===== src/rtl/panel_pkg.sv =====
// Shared types and default constants for the front-panel clock controller.
// Contents: controller state enum and power-on default parameter values.
package panel_pkg;

  typedef enum logic [1:0] {
    IDLE  = 2'd0,
    USTEP = 2'd1,
    ISTEP = 2'd2,
    RUN   = 2'd3
  } state_t;

  localparam logic [15:0]  DEF_DEB_CYCLES       = 16'd50000;
  localparam logic [15:0]  DEF_RUN_DIV          = 16'd4;
  localparam int unsigned  DEF_PULSES_PER_USTEP = 2;
  localparam logic [7:0]   DEF_FETCH_UADDR      = 8'h00;
  localparam logic [7:0]   DEF_MAX_USTEPS       = 8'd64;

endpackage


===== src/rtl/debounce.sv =====
// Two-flop synchroniser followed by a stability counter for one raw input.
// Ports: clk, clr (async active-high reset), din (raw input),
//        level (debounced level), rise (1-cycle pulse on debounced rising edge).
module debounce #(
  parameter int unsigned WIDTH_CNT = 16,
  parameter int unsigned CYCLES    = 4
) (
  input  logic clk,
  input  logic clr,
  input  logic din,
  output logic level,
  output logic rise
);

  localparam logic [WIDTH_CNT-1:0] LAST = WIDTH_CNT'(CYCLES - 1);

  logic [1:0]           sync;
  logic [WIDTH_CNT-1:0] cnt;

  // Level follows the synchronised input only after CYCLES consecutive differing cycles.
  always_ff @(posedge clk or posedge clr) begin
    if (clr) begin
      sync  <= 2'b00;
      cnt   <= '0;
      level <= 1'b0;
      rise  <= 1'b0;
    end else begin
      sync <= {sync[0], din};
      rise <= 1'b0;
      if (sync[1] != level) begin
        if (cnt == LAST) begin
          level <= sync[1];
          rise  <= sync[1];
          cnt   <= '0;
        end else begin
          cnt <= cnt + WIDTH_CNT'(1);
        end
      end else begin
        cnt <= '0;
      end
    end
  end

endmodule


===== src/rtl/step_clk_ctrl.sv =====
// Front-panel clock controller: gates board-clock pulses onto the CPU clock
// in free-run, single micro-step or single instruction-step modes.
// Ports: clk (board clock), clr (async active-high reset), run_sw, step_btn,
//        step_mode (0 micro-step / 1 instruction-step), uaddr (CPU micro-address),
//        cpu_clk (CPU clock), busy, ustep_cnt (completed micro-steps),
//        timeout (sticky instruction-step abort flag).
module step_clk_ctrl
  import panel_pkg::*;
#(
  parameter logic [15:0] DEB_CYCLES       = DEF_DEB_CYCLES,
  parameter logic [15:0] RUN_DIV          = DEF_RUN_DIV,
  parameter int unsigned PULSES_PER_USTEP = DEF_PULSES_PER_USTEP,
  parameter logic [7:0]  FETCH_UADDR      = DEF_FETCH_UADDR,
  parameter logic [7:0]  MAX_USTEPS       = DEF_MAX_USTEPS
) (
  input  logic        clk,
  input  logic        clr,
  input  logic        run_sw,
  input  logic        step_btn,
  input  logic        step_mode,
  input  logic [7:0]  uaddr,
  output logic        cpu_clk,
  output logic        busy,
  output logic [15:0] ustep_cnt,
  output logic        timeout
);

  localparam logic [7:0] LAST_PULSE = 8'(PULSES_PER_USTEP - 1);

  logic run_lvl, run_rise;
  logic step_lvl, step_req;

  debounce #(.WIDTH_CNT(16), .CYCLES(32'(DEB_CYCLES))) u_deb_run (
    .clk(clk), .clr(clr), .din(run_sw), .level(run_lvl), .rise(run_rise)
  );

  debounce #(.WIDTH_CNT(16), .CYCLES(32'(DEB_CYCLES))) u_deb_step (
    .clk(clk), .clr(clr), .din(step_btn), .level(step_lvl), .rise(step_req)
  );

  // Only the run level and the step rising edge drive the controller.
  logic unused_deb;
  assign unused_deb = &{1'b0, run_rise, step_lvl};

  state_t      state;
  logic [15:0] div;
  logic [7:0]  pcnt;
  logic [7:0]  isteps;
  logic        pend;
  logic        done1;
  logic        ustep_done;
  logic        tick;

  assign tick = (div == RUN_DIV - 16'd1);

  // Pulse engine and mode FSM. pend is cleared after the last pulse of a
  // micro-step and only re-armed by the FSM once ustep_done is evaluated,
  // so a decision to stop always lands on a micro-step boundary.
  always_ff @(posedge clk or posedge clr) begin
    if (clr) begin
      state      <= IDLE;
      div        <= '0;
      pcnt       <= '0;
      isteps     <= '0;
      pend       <= 1'b0;
      done1      <= 1'b0;
      ustep_done <= 1'b0;
      cpu_clk    <= 1'b0;
      busy       <= 1'b0;
      ustep_cnt  <= '0;
      timeout    <= 1'b0;
    end else begin
      cpu_clk    <= 1'b0;
      done1      <= 1'b0;
      ustep_done <= done1;
      if (ustep_done) ustep_cnt <= ustep_cnt + 16'd1;

      if (state == IDLE) div <= '0;
      else               div <= tick ? '0 : div + 16'd1;

      if (state != IDLE && tick && pend) begin
        cpu_clk <= 1'b1;
        if (pcnt == LAST_PULSE) begin
          pcnt  <= '0;
          pend  <= 1'b0;
          done1 <= 1'b1;
        end else begin
          pcnt <= pcnt + 8'd1;
        end
      end

      case (state)
        IDLE: begin
          busy <= 1'b0;
          if (run_lvl || step_req) begin
            pend   <= 1'b1;
            pcnt   <= '0;
            isteps <= '0;
            busy   <= 1'b1;
            if (run_lvl)        state <= RUN;
            else if (step_mode) state <= ISTEP;
            else                state <= USTEP;
          end
        end
        USTEP: begin
          if (ustep_done) begin
            state <= IDLE;
            busy  <= 1'b0;
          end
        end
        ISTEP: begin
          if (ustep_done) begin
            isteps <= isteps + 8'd1;
            if (uaddr == FETCH_UADDR) begin
              state <= IDLE;
              busy  <= 1'b0;
            end else if (isteps + 8'd1 == MAX_USTEPS) begin
              timeout <= 1'b1;
              state   <= IDLE;
              busy    <= 1'b0;
            end else begin
              pend <= 1'b1;
            end
          end
        end
        RUN: begin
          if (ustep_done) begin
            if (!run_lvl) begin
              state <= IDLE;
              busy  <= 1'b0;
            end else begin
              pend <= 1'b1;
            end
          end
        end
        default: begin
          state <= IDLE;
          busy  <= 1'b0;
        end
      endcase
    end
  end

endmodule


===== config.mk =====
export PLATFORM = asap7
export DESIGN_NAME = step_clk_ctrl
export DESIGN_NICKNAME = d
export VERILOG_FILES = /design/src/rtl/panel_pkg.sv /design/src/rtl/debounce.sv /design/src/rtl/step_clk_ctrl.sv
export SDC_FILE = /design/constraint.sdc
export NUM_CORES = 1
export LEC_CHECK = 0
export BUFFER_PORTS_ARGS = -buffer_cell BUFx2_ASAP7_75t_R
export CAP_MARGIN = 20
export CORE_MARGIN = 2
export CORE_UTILIZATION = 61
export CORNER = TC
export DETAILED_ROUTE_END_ITERATION = 7
export PLACE_DENSITY = 0.88
export SLEW_MARGIN = 20
export SYNTH_ARGS = -nofsm -noshare
export SYNTH_HDL_FRONTEND = slang
export SYNTH_HIERARCHICAL = 1
export SYNTH_MINIMUM_KEEP_SIZE = 0
export SYNTH_SLANG_ARGS = --single-unit
export TNS_END_PERCENT = 1

===== constraint.sdc =====
# times in ps, capacitances in fF
create_clock -name clk -period 452 [get_ports clk]
set_clock_uncertainty 15 [all_clocks]
set_input_delay 67.8 -clock clk [delete_from_list [all_inputs] [get_ports clk]]
set_output_delay 67.8 -clock clk [all_outputs]
set_load 3 [all_outputs]

==> impl_metrics.env <==
export IMPL_path_cells="OR5x1, OR4x1, OR3x1, OR5x1, XNOR2x1"
export IMPL_p_per_area_mw_per_mm2=3740
export IMPL_hold_end="u_deb_step/sync[0]"
export IMPL_rr_endpoint="ustep_cnt[15]"
export IMPL_rsz0062_at_grt="no"
export IMPL_via_count=4497
export IMPL_ir_worst_vdd_mv=2.02
export IMPL_first_pass_iters=3
export IMPL_setup_tns_ps=0
export IMPL_r2r_start="ustep_done"
export IMPL_die_w_um=14.6
export IMPL_cts_made_buffers=9
export IMPL_hp_class="primary input to flop"
export IMPL_grt_first_pass_wirelength_mm=1.85
export IMPL_wl_per_cell_um=1.66
export IMPL_fp_dieH_um=14.6
export IMPL_syn_avg_cell_area_um2=0.154
export IMPL_gp_congestion=0.532
export IMPL_drt_m2_wl_um=405
export IMPL_cp_end_kind="flop"
export IMPL_fin_crit_sh_pct=79.5
export IMPL_clock_path_buffers=2
export IMPL_path_clk_slew_ps=45
export IMPL_grt_max_degree=57
export IMPL_track_usage_pct=6.40
export IMPL_rows=38
export IMPL_routed_wl_mm=1.11
export IMPL_start_util_pct=63.8
export IMPL_cpPeakStageDelay_ps=89
export IMPL_ant_nets=0
export IMPL_regToRegSetupSlack_ps=93
export IMPL_synthCells=448
export IMPL_hold_depth=3
export IMPL_postCtsSetupRepairBufs=0
export IMPL_worstPathRequired_ps=486
export IMPL_grt_pass1_vias=4121
export IMPL_path_common_cell="OR5x1"
export IMPL_relSlewSlack_pct=48.7
export IMPL_pin_count=32
export IMPL_ff2ff_path_depth=5
export IMPL_critPathKind="flop to flop"
export IMPL_critPathLaunchType="flop"
export IMPL_p_leak_nw=56.4
export IMPL_numPortBuffers=31
export IMPL_min_delay_start="step_btn"
export IMPL_finish_utilization_pct=73.5
export IMPL_drive_gt1_share_pct=24.1
export IMPL_synth_area_um2=68.9
export IMPL_crit_fanout=7
export IMPL_dieArea_um2=214
export IMPL_dp_cells=640
export IMPL_htree_levels=3
export IMPL_cts_root_buf="BUFx2"
export IMPL_clk_latency_ps=70
export IMPL_tightest_slew_ps=164
export IMPL_cts_num_sinks=95
export IMPL_wl_m4_um=90
export IMPL_final_hold_viol_count=0
export IMPL_setup_viol=0
export IMPL_core_area_um2=108
export IMPL_slew_viol_final=0
export IMPL_area_delta_synth_final_pct=15.3
export IMPL_drcViolationCount=0
export IMPL_final_cells=665
export IMPL_drt_initial_drc_count=126
export IMPL_antenna_cells=0
export IMPL_dp_final_hpwl_um=825
export IMPL_cts_tree="done"
export IMPL_worst_path_buf_inv=0
export IMPL_nNetsFinal=597
export IMPL_synth_warnings=34
export IMPL_cp_arrival_ps=394
export IMPL_min_period_ps=359
export IMPL_m3WireLength_um=575
export IMPL_overflow=0
export IMPL_drv_cap=0
export IMPL_cp_top_family="simple AND/OR/NAND/NOR gates"
export IMPL_critPathSlowestCell="DFFASRHQNx1"
export IMPL_outcome="complete, no violations"
export IMPL_viasPerCell=6.76
export IMPL_max_freq_mhz=2780
## worst max path at each step
stage / depth (start not counted) / slack (ps) / end / from
detailed placement: 5 / 100 / ustep_cnt[15] / ustep_done
finish: 5 / 93 / ustep_cnt[15] / ustep_done
global placement: 5 / 109 / ustep_cnt[15] / ustep_done
floorplan: 5 / 115 / ustep_cnt[15] / ustep_done
global route: 5 / 78 / ustep_cnt[15] / ustep_done
CTS: 5 / 93 / ustep_cnt[15] / ustep_done
## report_power, final
part	leakage, nW	switching, mW	internal (mW)
Combinational	40.9	0.0140	0.00694
Sequential	13.6	0.00200	0.139
Clock	1.87	0.0830	0.0517
## cell type report
class / instances / area [µm²]
Clock buffer: 13 / 1.31
Clock inverter: 3 / 0.277
Fill cell: 493 / 28.6
Inverter: 55 / 2.42
Multi-Input combinational cell: 287 / 29.6
Sequential cell: 95 / 36.0
Tap cell: 76 / 2.22
Tie cell: 95 / 4.16
Timing Repair Buffer: 41 / 3.44
## worst min-delay path, stage by stage
cell and delay, ps:
BUFx2 15, BUFx2 17, BUFx2 18
## layout by cell type (no fill, tap or decap), types with 4 or more instances in the layout
| cell | instances |
|---|---|
| AND2x2 | 28 |
| AND3x1 | 36 |
| AND4x1 | 10 |
| AO21x1 | 13 |
| AOI21x1 | 4 |
| BUFx2 | 48 |
| DFFASRHQNx1 | 95 |
| INVx1 | 54 |
| NAND2x1 | 28 |
| NOR2x1 | 6 |
| OA211x2 | 7 |
| OA21x2 | 9 |
| OAI21x1 | 26 |
| OR2x2 | 12 |
| OR3x1 | 38 |
| OR4x1 | 21 |
| OR5x1 | 13 |
| TIEHIx1 | 95 |
| XNOR2x2 | 11 |
| XOR2x2 | 15 |
## metal layers
metal / part of all wire [%] / global-route usage (%) / vias to the layer above
M1: - / - / 1710
M2: 37 / 14.5 / 2505
M3: 52 / 13.1 / 255
M4: 8.1 / 1.53 / 27
M7: 0 / 0 / -
M6: 0 / 0 / 0
M5: 3.0 / 2.22 / 0
## metrics by stage
stage	total power [mW]	setup slack, ps	hold slack, ps	cell area, µm²
floorplan	0.161	115	31.6	72.9
global placement	0.165	109	31.7	76.7
detailed placement	0.165	99.5	32.2	76.7
CTS	0.295	92.6	5.27	78.6
global route	0.306	78.3	4.89	79.4
finish	0.297	92.5	12.2	79.4
## registers in the layout (all words and copies together), names as in the netlist, 2 cells and up
| register | count |
|---|---|
| div | 16 |
| u_deb_run/cnt | 16 |
| u_deb_step/cnt | 16 |
| ustep_cnt | 16 |
| isteps | 8 |
| pcnt | 8 |
| state | 2 |
| u_deb_run/sync | 2 |
| u_deb_step/sync | 2 |
## timing repair
| action | 4_1_cts | 5_1_grt |
|---|---|---|
| hold buffers | 4 | 3 |
| gates resized for setup | 0 | 0 |
| endpoints found under the hold margin | 2 | 12 |
Power figures use the tool's default switching activity.
